[config.mk]
export PLATFORM = asap7
export DESIGN_NAME = cache_req_driver_flat
export DESIGN_NICKNAME = d
export VERILOG_FILES = /design/src/rtl/cache_req_driver_if.sv /design/src/rtl/cache_req_driver.sv /design/src/flat_wrapper.sv
export SDC_FILE = /design/constraint.sdc
export NUM_CORES = 1
export LEC_CHECK = 0
export BUFFER_PORTS_ARGS = -buffer_cell BUFx2_ASAP7_75t_R
export CAP_MARGIN = 20
export CORE_ASPECT_RATIO = 1.75
export CORE_MARGIN = 2
export CORE_UTILIZATION = 35
export CORNER = BC
export DETAILED_ROUTE_END_ITERATION = 6
export HOLD_SLACK_MARGIN = 6.0
export SLEW_MARGIN = 10
export SYNTH_ARGS = -nofsm -noshare
export SYNTH_HDL_FRONTEND = slang
export SYNTH_SLANG_ARGS = --single-unit
[constraint.sdc]
# times in ps, capacitances in fF
create_clock -name clk -period 920 [get_ports clk]
set_input_delay 92 -clock clk [delete_from_list [all_inputs] [get_ports clk]]
set_output_delay 92 -clock clk [all_outputs]
set_load 1 [all_outputs]
[src/rtl/cache_req_driver_if.sv]
// Word-level request bus between a CPU-side initiator and the data cache.
// Latency: miss is combinational on the request; rd_data arrives one cycle after the accepting edge.
// Backpressure: miss=1 stalls the current access; the initiator holds addr/wr_data/request stable.
interface cache_req_driver_if;
  logic [31:0] addr;
  logic        rd_req;
  logic        wr_req;
  logic [31:0] wr_data;
  logic        miss;
  logic [31:0] rd_data;

  modport master (
    output addr, rd_req, wr_req, wr_data,
    input  miss, rd_data
  );

  modport slave (
    input  addr, rd_req, wr_req, wr_data,
    output miss, rd_data
  );
endinterface

[src/rtl/cache_req_driver.sv]
// Writes a seeded word pattern through the cache, reads it back and checks it, with result counters.
// Latency: 2 cycles per accepted access (REQ + GAP/CHK), 4N + stall cycles per run; N==0 takes 1 busy cycle.
// Backpressure: miss holds the current request stable; TIMEOUT consecutive stall cycles abort the run.
module cache_req_driver #(
  parameter int unsigned TIMEOUT = 4096,
  parameter int          CNT_W   = 16
) (
  input  logic              clk,
  input  logic              rst,
  input  logic              i_start,
  input  logic [31:0]       i_cfg_base,
  input  logic [31:0]       i_cfg_stride,
  input  logic [CNT_W-1:0]  i_cfg_count,
  input  logic [31:0]       i_cfg_seed,
  cache_req_driver_if.master cache,
  output logic              o_busy,
  output logic              o_done,
  output logic              o_pass,
  output logic              o_timeout,
  output logic [CNT_W-1:0]  o_err_cnt,
  output logic [CNT_W-1:0]  o_first_err_idx,
  output logic [31:0]       o_miss_cnt,
  output logic [31:0]       o_cycle_cnt
);

  localparam logic [31:0] LP_DATA_STEP = 32'h0101_0101;
  localparam logic [31:0] LP_STALL_MAX = 32'(TIMEOUT - 1);

  typedef enum logic [2:0] {
    S_IDLE, S_WR_REQ, S_WR_GAP, S_RD_REQ, S_RD_CHK, S_DONE
  } state_t;

  state_t r_state;
  state_t w_state_nxt;

  logic [31:0]      r_base;
  logic [31:0]      r_stride;
  logic [CNT_W-1:0] r_count;
  logic [31:0]      r_seed;
  logic [31:0]      r_idx;
  logic [31:0]      r_addr;
  logic [31:0]      r_data;
  logic [31:0]      r_wr_data;
  logic [31:0]      r_stall;
  logic             r_timeout;
  logic [CNT_W-1:0] r_err_cnt;
  logic [CNT_W-1:0] r_first_err_idx;
  logic [31:0]      r_miss_cnt;
  logic [31:0]      r_cycle_cnt;

  logic w_busy;
  logic w_wr_req;
  logic w_rd_req;
  logic w_last;
  logic w_empty;
  logic w_stall_last;

  assign w_last       = (r_idx == (32'(r_count) - 32'd1));
  assign w_empty      = (r_count == '0);
  assign w_stall_last = (r_stall == LP_STALL_MAX);

  // State register; reset drops any in-flight request immediately.
  always_ff @(posedge clk or posedge rst) begin
    if (rst) r_state <= S_IDLE;
    else     r_state <= w_state_nxt;
  end

  // Next-state and request decode.
  always_comb begin
    w_state_nxt = r_state;
    w_busy      = 1'b0;
    w_wr_req    = 1'b0;
    w_rd_req    = 1'b0;
    case (r_state)
      S_IDLE, S_DONE: begin
        // N==0 still spends one busy cycle in the gap state before finishing.
        if (i_start) w_state_nxt = w_empty_cfg() ? S_WR_GAP : S_WR_REQ;
      end
      S_WR_REQ: begin
        w_busy   = 1'b1;
        w_wr_req = 1'b1;
        if (!cache.miss)       w_state_nxt = S_WR_GAP;
        else if (w_stall_last) w_state_nxt = S_DONE;
      end
      S_WR_GAP: begin
        w_busy = 1'b1;
        if (w_empty)     w_state_nxt = S_DONE;
        else if (w_last) w_state_nxt = S_RD_REQ;
        else             w_state_nxt = S_WR_REQ;
      end
      S_RD_REQ: begin
        w_busy   = 1'b1;
        w_rd_req = 1'b1;
        if (!cache.miss)       w_state_nxt = S_RD_CHK;
        else if (w_stall_last) w_state_nxt = S_DONE;
      end
      S_RD_CHK: begin
        w_busy = 1'b1;
        w_state_nxt = w_last ? S_DONE : S_RD_REQ;
      end
      default: w_state_nxt = S_IDLE;
    endcase
  end

  function automatic logic w_empty_cfg();
    return (i_cfg_count == '0);
  endfunction

  // Datapath: config latch, element address/data walk, stall and result counters.
  always_ff @(posedge clk or posedge rst) begin
    if (rst) begin
      r_base          <= '0;
      r_stride        <= '0;
      r_count         <= '0;
      r_seed          <= '0;
      r_idx           <= '0;
      r_addr          <= '0;
      r_data          <= '0;
      r_wr_data       <= '0;
      r_stall         <= '0;
      r_timeout       <= 1'b0;
      r_err_cnt       <= '0;
      r_first_err_idx <= '0;
      r_miss_cnt      <= '0;
      r_cycle_cnt     <= '0;
    end else begin
      if (w_busy) r_cycle_cnt <= r_cycle_cnt + 32'd1;
      case (r_state)
        S_IDLE, S_DONE: begin
          if (i_start) begin
            r_base          <= i_cfg_base;
            r_stride        <= i_cfg_stride;
            r_count         <= i_cfg_count;
            r_seed          <= i_cfg_seed;
            r_idx           <= '0;
            r_addr          <= i_cfg_base;
            r_data          <= i_cfg_seed;
            r_wr_data       <= i_cfg_seed;
            r_stall         <= '0;
            r_timeout       <= 1'b0;
            r_err_cnt       <= '0;
            r_first_err_idx <= '0;
            r_miss_cnt      <= '0;
            r_cycle_cnt     <= '0;
          end
        end
        S_WR_REQ, S_RD_REQ: begin
          if (cache.miss) begin
            // Only the first request cycle of an access counts as a miss.
            if (r_stall == '0) r_miss_cnt <= r_miss_cnt + 32'd1;
            if (w_stall_last) begin
              r_timeout <= 1'b1;
              r_stall   <= '0;
            end else begin
              r_stall <= r_stall + 32'd1;
            end
          end else begin
            r_stall <= '0;
          end
        end
        S_WR_GAP: begin
          if (!w_empty) begin
            if (w_last) begin
              r_idx  <= '0;
              r_addr <= r_base;
              r_data <= r_seed;
            end else begin
              r_idx     <= r_idx + 32'd1;
              r_addr    <= r_addr + r_stride;
              r_data    <= r_data + LP_DATA_STEP;
              r_wr_data <= r_data + LP_DATA_STEP;
            end
          end
        end
        S_RD_CHK: begin
          if (cache.rd_data != r_data) begin
            if (r_err_cnt == '0)  r_first_err_idx <= r_idx[CNT_W-1:0];
            if (r_err_cnt != '1)  r_err_cnt <= r_err_cnt + CNT_W'(1);
          end
          if (!w_last) begin
            r_idx  <= r_idx + 32'd1;
            r_addr <= r_addr + r_stride;
            r_data <= r_data + LP_DATA_STEP;
          end
        end
        default: ;
      endcase
    end
  end

  assign cache.addr    = r_addr;
  assign cache.wr_data = r_wr_data;
  assign cache.wr_req  = w_wr_req;
  assign cache.rd_req  = w_rd_req;

  assign o_busy          = w_busy;
  assign o_done          = (r_state == S_DONE);
  assign o_pass          = (r_state == S_DONE) && (r_err_cnt == '0) && !r_timeout;
  assign o_timeout       = r_timeout;
  assign o_err_cnt       = r_err_cnt;
  assign o_first_err_idx = r_first_err_idx;
  assign o_miss_cnt      = r_miss_cnt;
  assign o_cycle_cnt     = r_cycle_cnt;

endmodule

[src/flat_wrapper.sv]
// flat-port wrapper written by rule: the top's interface ports become plain ports
module cache_req_driver_flat 
#(
  parameter int unsigned TIMEOUT = 4096,
  parameter int          CNT_W   = 16
)
  (clk, rst, i_start, i_cfg_base, i_cfg_stride, i_cfg_count, i_cfg_seed, o_busy, o_done, o_pass, o_timeout, o_err_cnt, o_first_err_idx, o_miss_cnt, o_cycle_cnt, cache_addr, cache_rd_req, cache_wr_req, cache_wr_data, cache_miss, cache_rd_data);
  cache_req_driver_if cache_i ();
  input  logic clk;
  input  logic rst;
  input  logic i_start;
  input  logic [31:0] i_cfg_base;
  input  logic [31:0] i_cfg_stride;
  input  logic [CNT_W-1:0] i_cfg_count;
  input  logic [31:0] i_cfg_seed;
  output logic o_busy;
  output logic o_done;
  output logic o_pass;
  output logic o_timeout;
  output logic [CNT_W-1:0] o_err_cnt;
  output logic [CNT_W-1:0] o_first_err_idx;
  output logic [31:0] o_miss_cnt;
  output logic [31:0] o_cycle_cnt;
  output wire logic [$bits(cache_i.addr)-1:0] cache_addr;
  output wire logic [$bits(cache_i.rd_req)-1:0] cache_rd_req;
  output wire logic [$bits(cache_i.wr_req)-1:0] cache_wr_req;
  output wire logic [$bits(cache_i.wr_data)-1:0] cache_wr_data;
  input wire logic [$bits(cache_i.miss)-1:0] cache_miss;
  input wire logic [$bits(cache_i.rd_data)-1:0] cache_rd_data;
  assign cache_addr = cache_i.addr;
  assign cache_rd_req = cache_i.rd_req;
  assign cache_wr_req = cache_i.wr_req;
  assign cache_wr_data = cache_i.wr_data;
  assign cache_i.miss = cache_miss;
  assign cache_i.rd_data = cache_rd_data;
  cache_req_driver #(.TIMEOUT(TIMEOUT), .CNT_W(CNT_W)) u_core (.clk(clk), .rst(rst), .i_start(i_start), .i_cfg_base(i_cfg_base), .i_cfg_stride(i_cfg_stride), .i_cfg_count(i_cfg_count), .i_cfg_seed(i_cfg_seed), .cache(cache_i), .o_busy(o_busy), .o_done(o_done), .o_pass(o_pass), .o_timeout(o_timeout), .o_err_cnt(o_err_cnt), .o_first_err_idx(o_first_err_idx), .o_miss_cnt(o_miss_cnt), .o_cycle_cnt(o_cycle_cnt));
endmodule
==> results_dict.tcl, run 1 <==
set metrics [dict create \
    die_x_um 27.6 \
    power.density_nw_per_um2 9490 \
    cts_setup_buffers 0 \
    design_area_um2 389 \
    dr_wl_m3_mm 4.89 \
    cp_max_fo 92 \
    ff2ff_setup_slack_ps 373 \
    relSlewSlack_pct 5.23 \
    synthCells 2410 \
    irDropWorstVdd_mv 3.84 \
    cts_root_buf "BUFx8" \
    clkSlewWorstSetupHoldPaths_ps 16 \
    drtPass1Iterations 4 \
    tightest_slew_ps 303 \
    gp_congestion 0.565 \
    synth_warnings 1 \
    rsz0062_at_grt "false" \
    setup_violations 0 \
    drv_cap 0 \
    clk_latency_ps 74 \
    synth-main-ff-cell "DFFASRHQNx1" \
    synthArstFlopShare_pct 100 \
    power.leakage_nw 199 \
    cts_tree "done" \
    grt_max_degree 115 \
    period_minus_slack_ps 547 \
    r2r_end "u_core.r_seed[8]" \
    start_util_pct 35.4 \
    htreeDepth 1 \
    min_path_type "input pin to asynchronous set/reset pin" \
    grt_usage_pct 8.92 \
    setup_tns_ps 0 \
    ys_seq_elements 372 \
    fin_crit_sh_pct 59.5 \
    numCtsBuffers 21 \
    hold_violations 0 \
    dr_wl_m4_mm 1.03 \
    drive_gt1_share_pct 34.3 \
    hold_buffers 0 \
    vias 25339 \
    die_h_um 45.3 \
    ff2ff_path_depth 7 \
    via_per_inst 7.66 \
    seq_area_frac_synth_pct 41.4 \
    synth_cell_types 42 \
    core_um2 964 \
    postCtsResizedCells 0 \
    netlist_area_um2 341 \
    final_nets 3137 \
    io_buffers 313 \
    fmax_ghz 1.83 \
    row_count 152 \
    wl_m2_mm 3.46 \
    startpoint_type "flop" \
    cp_data_arrival_time_ps 606 \
    drt_iter0_drc 751 \
    ioPinCount 314 \
    syn_area_per_cell_um2 0.141 \
    gr-total-overflow 0 \
    worstSetupEndpointType "flop" \
    grt_pass1_wl_mm 14.0 \
    required_ps 978 \
    cts_num_sinks 372 \
    timing_worst_setup_path_type "flop to flop" \
    place_hpwl_mm 7.07 \
    drv_slew 0 \
    die_area_um2 1250 \
    ctsLongestPathBuffers 3 \
    avgRoutedWirePerCell_um 2.92 \
    placed_cell_area_um2 380 \
    status "finished clean" \
    routed_wl_mm 9.66 \
    syn2layout_area_growth_pct 14.2 \
    diodes 0 \
    skew_ps 8.62 \
    grt_pass1_vias 22585 \
    antenna_left 0 \
    r2r_start "u_core.r_state[2]" \
    final_core_util_pct 40.4 \
    drc 0 \
]
==> worst max-delay path, stage by stage (launching register included) <==
cell and delay [ps]:
DFFASRHQNx1 75, XNOR2x2 72, NAND2x2 79, BUFx6f 47, BUFx6f 45, BUFx16f 38, NAND2x1 24, OA21x2 19
==> layout make-up <==
class,count,area [µm²]
well taps,304,8.86
flip-flops and latches,372,141
fillers,4904,575
clock buffers,26,7.07
multi-input cells,1639,178
inverters,252,11.1
repair buffers,330,25.6
clock inverters,11,1.49
tie cells,372,16.3
==> cell usage after synthesis (2+ instances only) <==
library cell	n	area (µm²)
AO22x1	30	3.94
AO32x1	16	1.87
AND4x1	48	4.90
AOI211x1	4	0.700
AND2x2	122	10.7
NAND2x1	189	16.5
OA222x2	4	0.700
DFFASRHQNx1	372	141
OR5x1	32	3.73
XNOR2x2	78	12.5
AO21x1	156	13.6
OAI22x1	22	3.21
AO222x2	3	0.525
AOI22x1	6	0.875
AND5x1	14	1.63
NOR2x1	36	3.15
NAND3x1	6	0.962
BUFx2	139	10.1
AOI21x1	33	3.85
AOI221x1	2	0.408
OR4x1	44	4.49
MAJx2	23	3.02
INVx1	252	11.0
OR2x2	63	5.51
OA22x2	8	1.17
AO211x2	4	0.933
NOR3x1	7	1.12
XOR2x2	108	17.3
AO221x1	40	5.83
AND3x1	119	10.4
OAI21x1	86	10.0
OR3x1	90	7.87
OA211x2	42	4.90
OA21x2	197	20.1
BUFx3	6	0.525
OA31x2	3	0.656
==> flip-flops by register name, summed over array words and instances (netlist names) <==
register	flops
u_core.r_stall	32
u_core.o_timeout	1
u_core.r_idx	32
u_core.o_first_err_idx	16
u_core.r_base	32
u_core.r_seed	32
u_core.cache.wr_data	32
u_core.r_state	3
u_core.r_stride	32
u_core.o_err_cnt	16
u_core.cache.addr	32
u_core.r_count	16
u_core.r_data	32
u_core.o_miss_cnt	32
u_core.o_cycle_cnt	32
==> per-layer routing <==
metal / vias to the layer above / global-route usage, %
M3: 1452 / 19.2
M6: 0 / 0
M7: - / 0
M5: 4 / 1.81
M4: 160 / 3.01
M2: 14613 / 19.3
M1: 9110 / -
==> layout by cell type, fill, tap and decap left out, types with 40 or more instances in the layout <==
cell type and count:
AO21x1 154, INVx1 251, OR4x1 44, BUFx2 314
AO221x1 40, XOR2x2 108, DFFASRHQNx1 372, NAND2x1 188
OAI21x1 86, OR2x2 63, AND4x1 48, XNOR2x2 78
OA211x2 42, AND2x2 122, OR3x1 90, AND3x1 119
TIEHIx1 372, OA21x2 197
==> logic make-up (layout without fill, tap and decap cells) <==
kind of cell | after synthesis | after routing | share of synthesized area (%)
buffers and inverters | 398 | 619 | 6.40
flip-flops | 372 | 372 | 41.4
AND/OR/NAND/NOR | 772 | 772 | 21.0
adder cells (fa/ha/maj) | 24 | 24 | 0.945
AO/OA/AOI/OAI | 657 | 657 | 21.6
XOR/XNOR | 186 | 186 | 8.75
other | 1 | 372 | 0.0128
==> power by group <==
group	switching, mW	internal, mW
Sequential	0.255	0.792
Clock	0.236	0.224
Combinational	1.07	1.12
Total	1.56	2.14
==> worst max-delay path by stage <==
stage	startpoint	endpoint	slack (ps)	cells after the start
detailed placement	i_start	u_core.r_base[3]	409	7
global placement	i_start	u_core.r_idx[20]	400	8
global route	u_core.r_state[0]	u_core.r_seed[20]	363	7
finish	u_core.r_state[2]	u_core.r_seed[8]	373	7
CTS	u_core.r_state[2]	u_core.r_base[3]	422	6
floorplan	rst	u_core.cache.addr[0]	115	1
==> stage by stage <==
| step | power (mW) | setup slack, ps | cells | hold slack (ps) |
|---|---|---|---|---|
| finish | 3.70 | 373 | 3306 | 30.1 |
| global route | 3.83 | 363 | 3306 | 26.0 |
| CTS | 3.70 | 422 | 3304 | 23.9 |
| detailed placement | 3.24 | 409 | 3267 | 38.7 |
| global placement | 3.22 | 400 | 3264 | 38.7 |
| floorplan | 2.94 | 115 | 2781 | 37.4 |
(Power assumes the default switching activity.)
==> run 2: changes to the inputs <==
==> constraint.sdc (replaced) <==
# times in ps, capacitances in fF
create_clock -name clk -period 510 [get_ports clk]
set_input_delay 51 -clock clk [delete_from_list [all_inputs] [get_ports clk]]
set_output_delay 51 -clock clk [all_outputs]
set_load 1 [all_outputs]
==> run 2 against run 1 <==
Against the previous run:
- the run now ends with max-slew violations unresolved
- non-clock buffer count grew 246
- register-to-register slack lost 300 ps
- sequential power rose by 80%
- combinational power is 84% higher
- power increased by 84%
- worst setup slack lost 300 ps
- largest power group unchanged
- die area unchanged
- critical endpoint is now u_core.r_data[4]
==> results_dict.tcl, run 2 (synthesis results as in run 1) <==
set metrics [dict create \
    cp_data_arrival_time_ps 499 \
    irDropWorstVdd_mv 4.57 \
    cp_max_fo 36 \
    htreeDepth 1 \
    drtPass1Iterations 4 \
    start_util_pct 35.4 \
    dr_wl_m3_mm 5.04 \
    via_per_inst 7.48 \
    ctsLongestPathBuffers 3 \
    violations "max-slew violations" \
    drc 0 \
    r2r_end "u_core.r_data[4]" \
    cts_root_buf "BUFx8" \
    layout_commonest_cell "BUFx2" \
    fmax_ghz 2.30 \
    tightest_slew_ps 454 \
    r2r_start "u_core.r_count[6]" \
    die_area_um2 1250 \
    drive_gt1_share_pct 39.2 \
    numCtsBuffers 21 \
    cpMaxStageDelayCell "DFFASRHQNx1" \
    power.leakage_nw 210 \
    drv_slew 58 \
    worstSetupEndpointType "flop" \
    ff2ff_path_depth 11 \
    gr-total-overflow 0 \
    gp_congestion 0.576 \
    rsz0062_at_grt "false" \
    whs_ps 11.8 \
    ff2ff_setup_slack_ps 75 \
    postCtsResizedCells 0 \
    grt_pass1_vias 23828 \
    clk_latency_ps 74 \
    relSlewSlack_pct -41.8 \
    required_ps 574 \
    final_cell_mix "545 x BUFx2, 372 x DFFASRHQNx1, 372 x TIEHIx1, 251 x INVx1, 197 x OA21x2" \
    io_buffers 313 \
    min_path_type "input pin to flop" \
    routed_wl_mm 9.90 \
    worstHoldEndpoint "u_core.r_stride[29]" \
    setup_tns_ps 0 \
    cts_tree "done" \
    grt_max_degree 116 \
    setup_violations 0 \
    cp_common_cell "OR5x1" \
    critPathMaxStageDelay_ps 61 \
    drv_cap 0 \
    antenna_left 0 \
    place_hpwl_mm 7.28 \
    clkSlewWorstSetupHoldPaths_ps 17 \
    worstHoldStart "i_cfg_stride[29]" \
    path_buf_inv 2 \
    startpoint_type "flop" \
    cts_setup_buffers 0 \
    cp_top_family "simple AND/OR/NAND/NOR gates" \
    power.density_nw_per_um2 16700 \
    period_minus_slack_ps 435 \
    diodes 0 \
    die_x_um 27.6 \
    wl_m2_mm 3.60 \
    syn2layout_area_growth_pct 19.6 \
    grt_usage_pct 9.16 \
    row_count 152 \
    avgRoutedWirePerCell_um 2.79 \
    vias 26541 \
    dr_wl_m4_mm 1.07 \
    whs_path_depth 3 \
    fin_crit_sh_pct 85.3 \
    drt_iter0_drc 673 \
    hold_buffers 230 \
    skew_ps 10.4 \
    final_nets 3383 \
    hold_violations 0 \
    timing_worst_setup_path_type "flop to flop" \
    ioPinCount 314 \
    cts_num_sinks 372 \
    status "finished with violations" \
    core_um2 964 \
    die_h_um 45.3 \
    grt_pass1_wl_mm 14.6 \
    cp_cell_sequence "AND5x1 -> AND4x1 -> XNOR2x2 -> OR5x1 -> OR5x1 -> BUFx3 -> AO21x2 -> BUFx6f -> AO32x1 -> AO21x1 -> AO22x1" \
]
==> run 2: cell count changes in the layout (fill, tap and decap cells not counted), sizes merged <==
cell / delta
CKINVDC: +2
INV: -5
BUF: +247
==> run 2: power by group <==
group,switching (mW),internal [mW]
sequential,0.463,1.43
combinational,1.96,2.08
clock,0.427,0.433
total,2.85,3.94
==> run 2: final cells by class <==
cell class,instances,area [µm²]
clock buffer,27,7.52
multi-input combinational,1639,178
sequential,372,141
tap,304,8.86
fill,4894,556
inverter,252,11.1
tie,372,16.3
clock inverter,8,1.79
timing repair buffer,576,43.1
==> run 2: per-layer routing <==
layer  vias to the layer above  track usage (%)  part of all wire, %
M7                           -                0                    0
M6                           0                0                    0
M5                           0             1.32                  2.0
M4                         142             3.17                   11
M3                        1459             19.8                   51
M2                       15340             20.0                   36
M1                        9600                -                    -
==> run 2: worst max-delay path by stage <==
stage	start	end	slack (ps)	cells past startpoint
after floorplan	rst	u_core.cache.addr[0]	106	1
after global placement	u_core.r_count[4]	u_core.r_data[4]	93	11
after detailed placement	u_core.r_count[2]	u_core.r_data[4]	90	11
after CTS	u_core.r_count[2]	u_core.r_data[4]	83	11
after global routing	u_core.r_count[2]	u_core.r_data[4]	68	11
final	u_core.r_count[6]	u_core.r_data[4]	75	11
==> run 2: through the flow <==
stage	utilization (%)	instance area (µm²)	setup WS (ps)	instances	power (mW)
2_1_floorplan	-	357	106	2781	5.29
3_3_place_gp	39.5	381	93.2	3281	5.84
3_5_place_dp	39.6	382	90.1	3283	5.86
4_1_cts	42.3	408	82.9	3548	6.80
5_1_grt	42.3	408	68.5	3550	7.02
6_report	42.3	408	75.1	3550	6.79
==> run 2: worst min-delay path, delay by kind of cell <==
family / cells / cell delay [ps]
buf+inv: 2 / 26
compound gates: 1 / 15
==> run 3: changes to the inputs <==
--- a/config.mk
+++ b/config.mk
@@ -8,7 +8,6 @@
 export BUFFER_PORTS_ARGS = -buffer_cell BUFx2_ASAP7_75t_R
 export CAP_MARGIN = 20
 export CORE_ASPECT_RATIO = 1.75
-export CORE_MARGIN = 2
 export CORE_UTILIZATION = 35
 export CORNER = BC
 export DETAILED_ROUTE_END_ITERATION = 6
==> run 3 against run 2 <==
Against the previous run:
- the run now ends clean
- clock skew rose by 0.44 ps
- clock power is 2% lower
- die area decreased by 11%
- routed wire length fell by 4.4%
- register-to-register slack better by 13 ps
- final cell count decreased by 0.42%
- power shrank 0.95%
- utilization fell by 0.27 points
- critical path depth fell by 2
- fmax is 3.2% higher
- critical path type unchanged
- largest power group unchanged
- highest routed layer unchanged
==> results_dict.tcl, run 3 (synthesis results as in run 1) <==
set metrics [dict create \
    ioPinCount 314 \
    grt_usage_pct 9.97 \
    ff2ff_path_depth 9 \
    r2r_end "u_core.r_data[15]" \
    design_area_um2 406 \
    routed_wl_mm 9.46 \
    layout_commonest_cell "BUFx2" \
    rsz0062_at_grt "false" \
    final_cell_mix "530 x BUFx2, 372 x DFFASRHQNx1, 372 x TIEHIx1, 251 x INVx1, 197 x OA21x2" \
    period_minus_slack_ps 422 \
    start_util_pct 35.3 \
    grt_pass1_vias 23717 \
    hold_buffers 213 \
    worstHoldStart "i_cfg_stride[29]" \
    drc 0 \
    critPathLaunch "u_core.r_count[4]" \
    die_x_um 25.6 \
    ctsLongestPathBuffers 3 \
    htreeDepth 1 \
    grt_pass1_wl_mm 13.9 \
    dr_wl_m4_um 913 \
    drv_cap 0 \
    status "finished clean" \
    whs_path_depth 3 \
    drtPass1Iterations 4 \
    fin_crit_sh_pct 82.7 \
    setup_tns_ps 0 \
    clkSlewWorstSetupHoldPaths_ps 20 \
    worstHoldEndpoint "u_core.r_stride[29]" \
    clk_latency_ps 75 \
    drv_slew 0 \
    gr-total-overflow 0 \
    wl_m2_mm 3.41 \
    die_area_um2 1110 \
    grt_max_degree 127 \
    cp_max_fo 28 \
    final_nets 3366 \
    via_per_inst 7.51 \
    avgRoutedWirePerCell_um 2.68 \
    cts_num_sinks 372 \
    io_buffers 313 \
    startpoint_type "flop" \
    vias 26553 \
    power.density_nw_per_um2 16600 \
    antenna_left 0 \
    min_path_type "input pin to flop" \
    multi_input_area_um2 178 \
    irDropWorstVdd_mv 4.99 \
    hold_violations 0 \
    cts_setup_buffers 0 \
    relSlewSlack_pct 34.6 \
    fmax_ghz 2.37 \
    cts_tree "done" \
    dp.cells 3282 \
    drt_iter0_drc 603 \
    skew_ps 10.8 \
    diodes 0 \
    design_power_total_mw 6.73 \
    ff2ff_setup_slack_ps 88 \
    drive_gt1_share_pct 38.9 \
    setup_violations 0 \
    cp_data_arrival_time_ps 475 \
    cts_root_buf "BUFx8" \
    die_h_um 43.3 \
    fillers 4938 \
    power.leakage_nw 210 \
    syn2layout_area_growth_pct 19.1 \
    timing_worst_setup_path_type "flop to flop" \
    gp_congestion 0.595 \
    regArea_um2 141 \
    dr_wl_m3_mm 4.96 \
    placed_cell_area_um2 382 \
    numCtsBuffers 20 \
    r2r_start "u_core.r_count[4]" \
    required_ps 563 \
    tightest_slew_ps 209 \
    fin_cells 3535 \
    worstSetupEndpointType "flop" \
    row_count 152 \
    place_hpwl_mm 6.92 \
    core_um2 966 \
    postCtsResizedCells 0 \
]
==> run 3: cell count changes in the layout (fill, tap and decap cells not counted), sizes merged <==
cell     previous run  this run
INV               256       259
BUF               603       589
CKINVDC             4         0
==> run 3: worst max path at each step <==
stage | to
after global routing | u_core.r_data[4]
after global placement | u_core.r_data[4]
after floorplan | u_core.cache.addr[0]
final | u_core.r_data[15]
after CTS | u_core.r_data[4]
after detailed placement | u_core.r_data[4]
==> run 3: worst max-delay path, cell delays in order (launching register included) <==
cell and delay [ps]:
DFFASRHQNx1 57, AND5x2 43, XNOR2x2 29, OR3x1 28, OR5x1 32, OR5x1 38, AO21x2 47, BUFx3 42
OA211x2 51, AOI21x1 10
==> run 3: report_power, final <==
part	total [mW]	internal [mW]	switching (mW)
sequential	1.89	1.43	0.465
clock	0.845	0.439	0.406
combinational	3.99	2.05	1.94
==> run 3: per-stage QoR <==
step                setup WS (ps)  utilization (%)  hold slack (ps)
finish                       88.5             42.0             7.74
global route                 80.9             42.0             6.14
CTS                          93.2             42.0             6.02
detailed placement           98.4             39.5             38.9
global placement             98.3             39.5             38.7
floorplan                     106                -             37.4
==> run 3: final cells by class <==
type,count,area share (%)
clock buffer,29,1.93
clock inverter,7,0.144
inverter,252,2.73
multi-input combinational,1639,43.9
sequential,372,34.7
tap,304,2.18
tie,372,4.01
timing repair buffer,560,10.4
==> run 3: per-layer routing <==
metal,part of all wire [%],up-vias,global-route usage (%)
M1,-,9568,-
M2,36,15255,22.4
M3,52,1575,22.1
M4,9.6,155,2.25
M5,1.9,0,1.53
M6,0,0,0
M7,0,-,0
